<file path="config.mk">
export PLATFORM = asap7
export DESIGN_NAME = inout_chan_bank
export DESIGN_NICKNAME = d
export VERILOG_FILES = /design/src/rtl/inout_pkg.sv /design/src/rtl/chan_pulse_seq.sv /design/src/rtl/inout_chan_bank.sv
export SDC_FILE = /design/constraint.sdc
export NUM_CORES = 1
export LEC_CHECK = 0
export ABC_AREA = 1
export ABC_CLOCK_PERIOD_IN_PS = 610
export BUFFER_PORTS_ARGS = -buffer_cell BUFx2_ASAP7_75t_R
export CORE_MARGIN = 1
export CORE_UTILIZATION = 58
export CORNER = TC
export CTS_BUF_LIST = BUFx2_ASAP7_75t_R
export DETAILED_ROUTE_END_ITERATION = 12
export GPL_ROUTABILITY_DRIVEN = 0
export GPL_TIMING_DRIVEN = 1
export PLACE_DENSITY = 0.94
export REMOVE_ABC_BUFFERS = 1
export SETUP_SLACK_MARGIN = 15.0
export SYNTH_ARGS = -nofsm -noshare
export SYNTH_HDL_FRONTEND = slang
export SYNTH_SLANG_ARGS = --single-unit
</file>
<file path="constraint.sdc">
# times in ps, capacitances in fF
create_clock -name SIM_CLK -period 610 [get_ports SIM_CLK]
set_input_delay 122 -clock SIM_CLK [delete_from_list [all_inputs] [get_ports SIM_CLK]]
set_output_delay 122 -clock SIM_CLK [all_outputs]
set_load 1 [all_outputs]
</file>
<file path="src/rtl/inout_pkg.sv">
// Shared types for the inout channel bank: channel address type and pulse-sequencer states.
package inout_pkg;

  localparam int unsigned CHAN_ADDR_W = 9;

  typedef logic [CHAN_ADDR_W-1:0] chan_addr_t;

  typedef enum logic {
    PS_IDLE,
    PS_RUN
  } pulse_state_t;

endpackage

</file>
<file path="src/rtl/chan_pulse_seq.sv">
// Pulse-train sequencer: a loaded signed magnitude becomes counted plus/minus pulses,
// one per rate strobe.
module chan_pulse_seq
  import inout_pkg::*;
#(
  parameter int unsigned CW = 14
) (
  input  logic          clk,
  input  logic          rst,
  input  logic          clr,
  input  logic          load,
  input  logic [CW-1:0] load_mag,
  input  logic          load_dir,
  input  logic          stb,
  output logic          pls_p,
  output logic          pls_m,
  output logic          busy,
  output logic [CW-1:0] cnt,
  output logic          dir
);

  pulse_state_t  state_q, state_d;
  logic [CW-1:0] cnt_q, cnt_d;
  logic          dir_q, dir_d;
  logic          pls_p_q, pls_p_d;
  logic          pls_m_q, pls_m_d;

  always_ff @(posedge clk or posedge rst) begin
    if (rst) begin
      state_q <= PS_IDLE;
      cnt_q   <= '0;
      dir_q   <= 1'b0;
      pls_p_q <= 1'b0;
      pls_m_q <= 1'b0;
    end else begin
      state_q <= state_d;
      cnt_q   <= cnt_d;
      dir_q   <= dir_d;
      pls_p_q <= pls_p_d;
      pls_m_q <= pls_m_d;
    end
  end

  // Priority: abort, then load (a load swallows a coincident strobe), then strobe.
  always_comb begin
    state_d = state_q;
    cnt_d   = cnt_q;
    dir_d   = dir_q;
    pls_p_d = 1'b0;
    pls_m_d = 1'b0;
    if (clr) begin
      state_d = PS_IDLE;
      cnt_d   = '0;
      dir_d   = 1'b0;
    end else if (load) begin
      cnt_d   = load_mag;
      dir_d   = load_dir;
      state_d = (load_mag != '0) ? PS_RUN : PS_IDLE;
    end else if (state_q == PS_RUN && stb) begin
      pls_p_d = ~dir_q;
      pls_m_d = dir_q;
      cnt_d   = cnt_q - 1'b1;
      if (cnt_q == CW'(1)) begin
        state_d = PS_IDLE;
      end
    end
  end

  assign pls_p = pls_p_q;
  assign pls_m = pls_m_q;
  assign busy  = (state_q == PS_RUN);
  assign cnt   = cnt_q;
  assign dir   = dir_q;

endmodule

</file>
<file path="src/rtl/inout_chan_bank.sv">
// Bank of addressable output-channel registers with registered active-low readback
// and an optional pulse-train channel.
module inout_chan_bank
  import inout_pkg::*;
#(
  parameter int unsigned              WIDTH      = 15,
  parameter int unsigned              NCHAN      = 4,
  parameter int unsigned              ADDR_W     = 9,
  parameter logic [NCHAN*ADDR_W-1:0]  CHAN_ADDRS = {9'o35, 9'o34, 9'o14, 9'o13},
  parameter logic [NCHAN-1:0]         GOJAM_MASK = 4'b1111,
  parameter bit                       PULSE_EN   = 1'b1,
  parameter int unsigned              PULSE_IDX  = 1
) (
  input  logic                   SIM_CLK,
  input  logic                   SIM_RST,
  input  logic                   GOJAM,
  input  logic [ADDR_W-1:0]      CHAN_ADDR,
  input  logic                   RCHG_n,
  input  logic                   WCHG_n,
  input  logic                   CCHG_n,
  input  logic [WIDTH-1:0]       WL,
  input  logic [NCHAN*WIDTH-1:0] CHIN,
  output logic [WIDTH-1:0]       CHOR_n,
  output logic [NCHAN*WIDTH-1:0] CH,
  input  logic                   PLS_STB,
  output logic                   PLS_P,
  output logic                   PLS_M,
  output logic                   PLS_BUSY
);

  localparam int unsigned SEL_W = (NCHAN > 1) ? $clog2(NCHAN) : 1;

  logic [NCHAN-1:0][WIDTH-1:0] reg_q, reg_d;
  logic [WIDTH-1:0]            chor_q, chor_d;
  logic [SEL_W-1:0]            sel;
  logic                        hit_any;
  logic                        is_pls_sel;
  logic [WIDTH-1:0]            rd_word;
  logic [WIDTH-2:0]            seq_cnt;
  logic                        seq_dir;
  logic                        seq_load;
  logic                        seq_clr;

  always_comb begin
    sel     = '0;
    hit_any = 1'b0;
    for (int unsigned i = 0; i < NCHAN; i++) begin
      if (!hit_any && CHAN_ADDR == CHAN_ADDRS[i*ADDR_W +: ADDR_W]) begin
        sel     = SEL_W'(i);
        hit_any = 1'b1;
      end
    end
  end

  // The pulse channel reads back live sequencer state rather than the written word.
  always_comb begin
    is_pls_sel = PULSE_EN && hit_any && (sel == SEL_W'(PULSE_IDX));
    rd_word    = is_pls_sel ? {seq_dir, seq_cnt} : reg_q[sel];
    seq_load   = !GOJAM && is_pls_sel && !WCHG_n;
    seq_clr    = GOJAM || (is_pls_sel && WCHG_n && !CCHG_n);
  end

  always_comb begin
    reg_d  = reg_q;
    chor_d = '1;
    if (GOJAM) begin
      for (int unsigned i = 0; i < NCHAN; i++) begin
        if (GOJAM_MASK[i]) begin
          reg_d[i] = '0;
        end
      end
    end else if (hit_any) begin
      if (!WCHG_n) begin
        reg_d[sel] = WL;
      end else if (!CCHG_n) begin
        reg_d[sel] = '0;
      end
      if (!RCHG_n) begin
        chor_d = ~(rd_word | CHIN[sel*WIDTH +: WIDTH]);
      end
    end
  end

  always_ff @(posedge SIM_CLK or posedge SIM_RST) begin
    if (SIM_RST) begin
      reg_q  <= '0;
      chor_q <= '1;
    end else begin
      reg_q  <= reg_d;
      chor_q <= chor_d;
    end
  end

  assign CH     = reg_q;
  assign CHOR_n = chor_q;

  if (PULSE_EN) begin : g_pulse
    chan_pulse_seq #(
      .CW(WIDTH-1)
    ) u_seq (
      .clk     (SIM_CLK),
      .rst     (SIM_RST),
      .clr     (seq_clr),
      .load    (seq_load),
      .load_mag(WL[WIDTH-2:0]),
      .load_dir(WL[WIDTH-1]),
      .stb     (PLS_STB),
      .pls_p   (PLS_P),
      .pls_m   (PLS_M),
      .busy    (PLS_BUSY),
      .cnt     (seq_cnt),
      .dir     (seq_dir)
    );
  end else begin : g_no_pulse
    assign PLS_P    = 1'b0;
    assign PLS_M    = 1'b0;
    assign PLS_BUSY = 1'b0;
    assign seq_cnt  = '0;
    assign seq_dir  = 1'b0;
  end

endmodule
</file>
==> out/qor.csv, run 1 <==
stage,metric,value,unit
status,status,completed,
clocking,cts_setup_buffers,0,
place,dp_cells,1300,
worst_setup_path,worstSetupPathType,input pin to flip-flop,
clocking,cts.repair.resized,0,
power,swShare,43.3,%
logic_synthesis,synthCells,976,
power,switching_power,0.134,mW
route,finalWirelength,2880,µm
min_path,hold_path_class,flip-flop to flip-flop,
worst_setup_path,crit_path_end_kind,flip-flop,
power,power_density,2310,mW/mm²
final_layout,final_cells,1316,
final_layout,fillers,1009,
die,fp-row-count,52,
worst_setup_path,start_kind,input pin,
timing,finClkSkew,7.81,ps
final_layout,n_antenna_cell,0,
place,place_ws,107,ps
global_routing,grt_max_degree,60,
final_layout,postLayoutCellArea,134,µm²
logic_synthesis,yosysWarningCount,1,
logic_synthesis,avgSynthCellArea,0.119,µm²
worst_setup_path,worstPathArrival,488,ps
logic_synthesis,async_flop_share,100,%
place,port_buffers,168,
power,vdd_drop_max,0.952,mV
die,pin_count,169,
clocking,clk_path_buf_depth,2,
min_path,holdPathStages,1,
clocking,clockRootBuffer,BUFx2,
job,cap_violations,0,
logic_synthesis,synth_seq_cells,93,
worst_setup_path,ff2ff_path_depth,7,
global_routing,grt_pass1_vias,8467,
worst_setup_path,crit_slowest_cell,NOR2x1,
clocking,h-tree-depth,3,
die,die_y,16.2,µm
global_routing,grt_overflow,0,
final_layout,postLayoutCoreUtil,67.5,%
timing,post-route-period-util,71.3,%
route,drcViolationCount,0,
route,ant_nets,0,
clocking,tritoncts,done,
place,placed_cell_area,132,µm²
power,comb_power_share,34.6,%
route,top_layer,M5,
timing,hold_violations,0,
final_layout,final_cell_mix,"179 x BUFx2, 175 x NAND2x1, 142 x OAI21x1",
route,detail_route.first_pass.iterations,4,
logic_synthesis,syn_area,116,µm²
route,routedWlPerCell,2.19,µm
power,leakagePower,105,nW
route,vias_per_cell,7.12,
global_routing,grt_pass1_wl,4430,µm
timing,fin_setup_tns,0,ps
timing,rsz0062_at_grt,false,
power,clock_power_share,27.8,%
clocking,cts_buffers,9,
die,dieArea,261,µm²
final_layout,area_growth,15.0,%
route,wl_m3,1440,µm
global_routing,grt_use_total,13.3,%
clocking,path_clk_slew,46,ps
route,drtIter0Drc,191,
final_layout,nNetsFinal,1298,
timing,setup_viol,0,
timing,layout_min_cycle_time,435,ps
clocking,cts-hold-fix-buffers,0,
worst_setup_path,path_max_fanout,30,
route,m4_length,483,µm
logic_synthesis,yosys.cell_types.count,30,
clocking,clock_sinks,93,
route,vias,9375,
timing,fmaxAchievable,2300,MHz
route,wl_m2,885,µm
die,die_x,16.2,µm
final_layout,drive_above_1_share,28.6,%
worst_setup_path,critPathMaxStageDelay,59,ps
timing,relSlewSlack,26.9,%
timing,maxSlewViolCount,0,
logic_synthesis,synth.area.top_cells,"DFFASRHQNx1 30%, OAI21x1 14%, NAND2x1 13%",
final_layout,final_common_cell,BUFx2,
die,fp.coreArea,198,µm²
place,dpl.hpwl,2210,µm
power,p_int,0.175,mW
logic_synthesis,synth_largest_area_cell,DFFASRHQNx1,
timing,setup_ws,175,ps
logic_synthesis,yosysTopAreaCellShare,30.3,%
worst_setup_path,worstPathRequired,663,ps
power,seqPwrFrac,37.6,%
clocking,worstSkewPairLatency,75,ps
logic_synthesis,synth_flop_cell,DFFASRHQNx1,
die,start_util,58.7,%
timing,tightest_slew,234,ps
worst_setup_path,path_cells,BUFx2 > NOR2x1 > INVx1 > NOR2x1 > BUFx3 > NOR2x2 > NAND2x2 > NAND2x1 > NAND2x1,
logic_synthesis,ys_seq_area_share,30.3,%
-- cells by family after synthesis --
family                 Yosys count  synth area share [%]
buffers and inverters          188                  8.99
other                            1                0.0377
flip-flops                      93                  30.3
AND/OR/NAND/NOR                382                  31.0
XOR/XNOR                         8                  1.10
AO/OA/AOI/OAI                  304                  28.5
-- flip-flops by register name, indices dropped and copies added, names as in the netlist --
register / cells
g_pulse.u_seq.cnt: 14
CH: 60
CHOR_n: 15
g_pulse.u_seq.busy: 1
g_pulse.u_seq.pls_m: 1
g_pulse.u_seq.dir: 1
g_pulse.u_seq.pls_p: 1
-- metal layers --
| layer | vias up | GRT usage (%) |
|---|---|---|
| M1 | 3452 | - |
| M3 | 940 | 27.7 |
| M6 | 0 | 0 |
| M4 | 87 | 4.35 |
| M7 | - | 0 |
| M2 | 4896 | 30.1 |
| M5 | 0 | 2.71 |
-- worst paths after layout --
kind / slack (ps) / start / to
hold / removal: 60 / g_pulse.u_seq.cnt[11] / g_pulse.u_seq.cnt[11]
min in group asynchronous: 93 / SIM_RST / CH[57]
setup reg to reg: 278 / g_pulse.u_seq.cnt[0] / g_pulse.u_seq.cnt[12]
max in group asynchronous: 394 / SIM_RST / CHOR_n[11]
setup / recovery: 175 / GOJAM / g_pulse.u_seq.cnt[4]
hold reg to reg: 60 / g_pulse.u_seq.cnt[11] / g_pulse.u_seq.cnt[11]
-- metrics by stage --
step / total power, mW / hold WS (ps)
CTS: 0.307 / 58.2
floorplan: 0.198 / 57.0
detailed placement: 0.226 / 60.3
finish: 0.309 / 59.7
global placement: 0.225 / 59.2
global route: 0.317 / 60.0
-- synthesized netlist by cell type (6+ instances only) --
cell and number:
DFFASRHQNx1 93, AND2x2 23, AOI21x1 42, OR4x1 7
OR2x2 15, AND3x1 6, INVx1 128, OAI21x1 142
OA21x2 63, BUFx2 46, NAND3x1 6, NOR2x1 113
NAND2x1 175, XOR2x2 8, AO21x1 53, NAND2x2 27
-- area by class of cell --
type / count / area (µm²) / area share [%]
clock buffers: 11 / 0.802 / 0.600
clock inverters: 5 / 0.365 / 0.273
inverters: 132 / 5.88 / 4.40
multi-input cells: 694 / 70.4 / 52.7
flip-flops and latches: 93 / 35.3 / 26.4
well taps: 104 / 3.03 / 2.27
tie cells: 93 / 4.07 / 3.04
repair buffers: 184 / 13.8 / 10.3
-- worst max-delay path, delay by kind of cell --
kind	cells	cell delay, ps
buffers and inverters	3	144
AND/OR/NAND/NOR	6	204
-- power groups by stage --
stage / clock [mW] / combinational [mW] / sequential, mW
after global placement: 0 / 0.104 / 0.120
after CTS: 0.0854 / 0.106 / 0.116
after floorplan: 0 / 0.0784 / 0.120
final: 0.0859 / 0.107 / 0.116
after detailed placement: 0 / 0.106 / 0.120
after global routing: 0.0903 / 0.111 / 0.116
No activity file was read; power rests on OpenSTA's default activity.
==> inputs of run 2 (changes only) <==
Settings changed: ABC_CLOCK_PERIOD_IN_PS 610 to 400, CORE_UTILIZATION 58 to 53, PLACE_DENSITY 0.94 to 0.91.
Clock period 610 ps to 400 ps, I/O delays scaled along.
==> run 2 against run 1 <==
Clock power grew 53%. Wire length up 2.2%. Total power rose by 54%. Sequential power rose by 53%. Cell area increased by 1.6%. Sequential share of layout area shrank 0.41 points. Clock skew shrank 0.85 ps. Non-clock buffer count rose by 16. Cell count up 1.5%. Flip-flop and latch count is the same. Critical path type is now flip-flop to flip-flop.
==> out/qor.csv, run 2 (synthesized netlist as in run 1, its figures left out) <==
stage,metric,value,unit
status,status,completed,
timing,rsz0062_at_grt,false,
worst_setup_path,start_kind,flip-flop,
worst_setup_path,worstPathRequired,451,ps
die,pin_count,169,
timing,relSlewSlack,46.1,%
clocking,path_clk_slew,46,ps
final_layout,largest_register_ffs,60,
clocking,h-tree-depth,3,
power,p_int,0.271,mW
clocking,clock_sinks,93,
die,die_x,16.8,µm
timing,finClkSkew,6.95,ps
power,power,0.474,mW
power,switching_power,0.203,mW
power,comb_power_share,35.1,%
global_routing,m4_usage,4.81,%
power,clock_power_share,27.6,%
job,cap_violations,0,
route,routedWlPerCell,2.20,µm
clocking,cts_setup_buffers,0,
final_layout,area_growth,16.8,%
route,finalWirelength,2950,µm
route,detail_route.first_pass.iterations,4,
place,placed_cell_area,135,µm²
place,dpl.hpwl,2270,µm
timing,holdWs,16.0,ps
power,swShare,42.8,%
worst_setup_path,ff2ff_path_depth,7,
final_layout,final_common_cell,BUFx2,
global_routing,grt_use_m3,26.0,%
die,dieArea,282,µm²
worst_setup_path,reg2reg_slack,58,ps
power,power_density,3500,mW/mm²
die,die_y,16.8,µm
global_routing,grt_pass1_vias,8746,
route,vias,9387,
final_layout,final_cell_mix,"180 x BUFx2, 175 x NAND2x1, 142 x OAI21x1",
clocking,worstSkewPairLatency,72,ps
timing,tightest_slew,172,ps
clocking,cts-hold-fix-buffers,0,
place,port_buffers,168,
worst_setup_path,path_max_fanout,7,
global_routing,grt_max_degree,67,
worst_setup_path,crit_path_end_kind,flip-flop,
clocking,clockRootBuffer,BUFx2,
final_layout,postLayoutCoreUtil,63.1,%
min_path,hold_path_class,input pin to asynchronous set/reset pin,
route,ant_nets,0,
clocking,tritoncts,done,
timing,maxSlewViolCount,0,
die,fp-row-count,54,
clocking,cts.repair.resized,0,
power,vdd_drop_max,1.28,mV
global_routing,grt_busiest_layer,M2,
final_layout,postLayoutCellArea,136,µm²
timing,setup_viol,0,
global_routing,grt_overflow,0,
worst_setup_path,reg2reg_to,g_pulse.u_seq.cnt[12],
route,vias_per_cell,7.03,
global_routing,grt_pass1_wl,4570,µm
clocking,clk_path_buf_depth,2,
final_layout,drive_above_1_share,29.6,%
timing,fmaxAchievable,2920,MHz
power,seqPwrFrac,37.3,%
clocking,cts_buffers,9,
die,start_util,54.0,%
route,drtIter0Drc,117,
timing,layout_min_cycle_time,342,ps
final_layout,nNetsFinal,1314,
route,drcViolationCount,0,
timing,post-route-period-util,85.5,%
worst_setup_path,worstPathArrival,393,ps
worst_setup_path,r2r-start,g_pulse.u_seq.cnt[0],
final_layout,n_antenna_cell,0,
global_routing,grt_use_total,12.7,%
timing,hold_violations,0,
worst_setup_path,worstSetupPathType,flip-flop to flip-flop,
die,fp.coreArea,215,µm²
global_routing,grt_util_m2,28.9,%
power,leakagePower,110,nW
==> run 2: changes by cell type in the layout (fill, tap and decap cells not counted) <==
cell,change
BUFx10,+2
BUFx2,+1
BUFx3,+8
BUFx6f,+6
INVx2,-2
INVx3,+2
INVx4,-1
==> run 2: worst max-delay path by stage <==
stage                    startpoint               endpoint  slack [ps]  depth (start not counted)
2_1_floorplan          CHAN_ADDR[3]                 CH[15]        -126                          7
3_3_place_gp           CHAN_ADDR[1]   g_pulse.u_seq.cnt[4]          28                         10
3_5_place_dp           CHAN_ADDR[1]   g_pulse.u_seq.cnt[4]          19                         10
4_1_cts        g_pulse.u_seq.cnt[0]  g_pulse.u_seq.cnt[12]          64                          7
5_1_grt        g_pulse.u_seq.cnt[0]  g_pulse.u_seq.cnt[12]          51                          7
6_report       g_pulse.u_seq.cnt[0]  g_pulse.u_seq.cnt[12]          58                          7
==> run 2: critical path, stage by stage (launching register included) <==
cell and delay, ps:
DFFASRHQNx1 95, NAND2x1 40, NOR2x1 44, NAND2x1 44, NOR2x1 27, XOR2x2 33, OA21x2 24, OAI21x1 12
==> run 2: metrics by stage <==
stage | setup TNS, ps | worst slack (ps) | std cells
after global placement | 0 | 27.7 | 1320
after floorplan | -10160 | -126 | 1012
after detailed placement | 0 | 19.1 | 1320
final | 0 | 58.1 | 1336
after CTS | 0 | 63.7 | 1336
after global routing | 0 | 51.3 | 1336
==> run 2: layout make-up <==
cell class | instances | area (µm²)
clock inverters | 4 | 0.306
fillers | 1102 | 79.2
repair buffers | 200 | 15.7
clock buffers | 12 | 0.875
tie cells | 93 | 4.07
flip-flops and latches | 93 | 35.3
well taps | 108 | 3.15
multi-input cells | 694 | 70.4
inverters | 132 | 5.88
==> run 2: power groups by stage <==
stage	clock, mW	combinational [mW]	sequential (mW)
after floorplan	0	0.120	0.183
final	0.131	0.167	0.177
after global placement	0	0.163	0.183
after CTS	0.131	0.165	0.177
after global routing	0.138	0.173	0.177
after detailed placement	0	0.165	0.183
==> run 2: layer usage <==
layer	routed length [µm]	share of wire (%)
M7	0	0
M6	0	0
M5	74	2.5
M4	495	17
M3	1440	49
M2	930	32
==> inputs of run 3 (changes only) <==
Settings changed: CELL_PAD_IN_SITES_DETAIL_PLACEMENT from default to 0, CELL_PAD_IN_SITES_GLOBAL_PLACEMENT from default to 1, CORE_UTILIZATION 53 to 41.
==> run 3 against run 2 <==
Clock-buffer cell count is 2 lower. Maximum frequency rose by 0.86%. Worst setup slack gained 2.9 ps. Clock power about the same. First-iteration DRC count grew 48%.
==> out/qor.csv, run 3 (synthesized netlist as in run 1, its figures left out) <==
stage,metric,value,unit
status,status,completed,
route,finalWirelength,3070,µm
final_layout,final_cells,1357,
power,comb_power_share,35.3,%
route,wl_m3,1440,µm
clocking,cts_setup_buffers,0,
clocking,tritoncts,done,
global_routing,grt_use_total,10.5,%
timing,setup_viol,0,
clocking,cts-hold-fix-buffers,0,
global_routing,grt_pass1_wl,4690,µm
place,placed_cell_area,135,µm²
route,drcViolationCount,0,
route,ant_nets,0,
final_layout,drive_above_1_share,29.8,%
final_layout,postLayoutCoreUtil,48.4,%
final_layout,final_cell_mix,"178 x BUFx2, 175 x NAND2x1, 142 x OAI21x1",
route,m4_length,358,µm
clocking,path_clk_slew,47,ps
timing,fmaxAchievable,2950,MHz
route,wl_m2,1170,µm
power,vdd_drop_max,1.19,mV
die,die_y,18.8,µm
timing,hold_violations,0,
power,clock_power_share,27.3,%
timing,tightest_slew,192,ps
clocking,clockRootBuffer,BUFx2,
power,swShare,43.6,%
worst_setup_path,critPathTopFamily,simple AND/OR/NAND/NOR gates,
place,port_buffers,168,
final_layout,largest_register_ffs,60,
worst_setup_path,crit_slowest_cell,DFFASRHQNx1,
global_routing,grt_max_degree,61,
worst_setup_path,worstPathArrival,393,ps
worst_setup_path,worstPathRequired,454,ps
timing,holdWs,21.2,ps
place,dp_cells,1341,
worst_setup_path,start_kind,flip-flop,
worst_setup_path,path_max_fanout,7,
final_layout,n_antenna_cell,0,
route,detail_route.first_pass.iterations,4,
route,vias_per_cell,6.76,
die,die_x,18.8,µm
place,dpl.hpwl,2380,µm
global_routing,grt_overflow,0,
power,p_int,0.267,mW
clocking,h-tree-depth,3,
timing,relSlewSlack,40.1,%
worst_setup_path,crit_path_end_kind,flip-flop,
route,routedWlPerCell,2.26,µm
clocking,clock_sinks,93,
route,drtIter0Drc,173,
final_layout,fillers,1586,
clocking,cts.repair.resized,0,
die,fp-row-count,62,
timing,fin_setup_tns,0,ps
final_layout,seq_area,35.3,µm²
place,place_ws,23.4,ps
timing,maxSlewViolCount,0,
min_path,hold_path_class,input pin to flip-flop,
final_layout,final_common_cell,BUFx2,
timing,layout_min_cycle_time,339,ps
worst_setup_path,path_cells,NAND2x1 > NOR2x1 > NAND2x1 > NOR2x1 > XOR2x2 > OA21x2 > OAI21x1,
final_layout,multi_input_area,70.4,µm²
power,leakagePower,109,nW
clocking,cts_buffers,9,
die,dieArea,355,µm²
die,pin_count,169,
die,start_util,41.3,%
job,cap_violations,0,
route,vias,9168,
power,seqPwrFrac,37.4,%
timing,post-route-period-util,84.8,%
worst_setup_path,worstSetupPathType,flip-flop to flip-flop,
worst_setup_path,crit_buf_inv,0,
global_routing,grt_pass1_vias,8488,
worst_setup_path,reg2reg_slack,61,ps
clocking,worstSkewPairLatency,74,ps
timing,rsz0062_at_grt,false,
worst_setup_path,critPathMaxStageDelay,98,ps
final_layout,postLayoutCellArea,136,µm²
timing,finClkSkew,7.08,ps
final_layout,nNetsFinal,1319,
power,power_density,3470,mW/mm²
power,power,0.473,mW
die,fp.coreArea,281,µm²
power,switching_power,0.206,mW
clocking,clk_path_buf_depth,2,
final_layout,area_growth,17.2,%
timing,setup_ws,61.0,ps
run 3: path summary, 6_finish.rpt:
check,endpoint,depth (start not counted),startpoint
hold / removal,g_pulse.u_seq.dir,2,WL[14]
min in group asynchronous,CH[42],2,SIM_RST
hold reg to reg,g_pulse.u_seq.cnt[11],1,g_pulse.u_seq.cnt[11]
max in group asynchronous,CH[57],3,SIM_RST
setup / recovery,g_pulse.u_seq.cnt[12],7,g_pulse.u_seq.cnt[0]
setup reg to reg,g_pulse.u_seq.cnt[12],7,g_pulse.u_seq.cnt[0]
run 3: final cells by class:
cell class,instances,share of cell area (%)
Multi-Input combinational cell,694,51.7
Sequential cell,93,25.9
Timing Repair Buffer,205,11.6
Inverter,132,4.32
Tie cell,93,2.99
Tap cell,124,2.66
Clock buffer,10,0.535
Clock inverter,6,0.289
run 3: power groups by stage:
stage | Sequential (mW) | Clock, mW | Combinational, mW
finish | 0.177 | 0.129 | 0.167
global route | 0.177 | 0.138 | 0.175
CTS | 0.177 | 0.130 | 0.167
detailed placement | 0.183 | 0 | 0.166
global placement | 0.183 | 0 | 0.166
floorplan | 0.183 | 0 | 0.120
run 3: per-layer routing:
metal / up-vias / part of all wire (%) / track usage (%)
M5: 0 / 3.3 / 2.87
M7: - / 0 / 0
M2: 4946 / 38 / 25.5
M4: 90 / 12 / 2.81
M3: 638 / 47 / 20.2
M6: 0 / 0 / 0
M1: 3494 / - / -
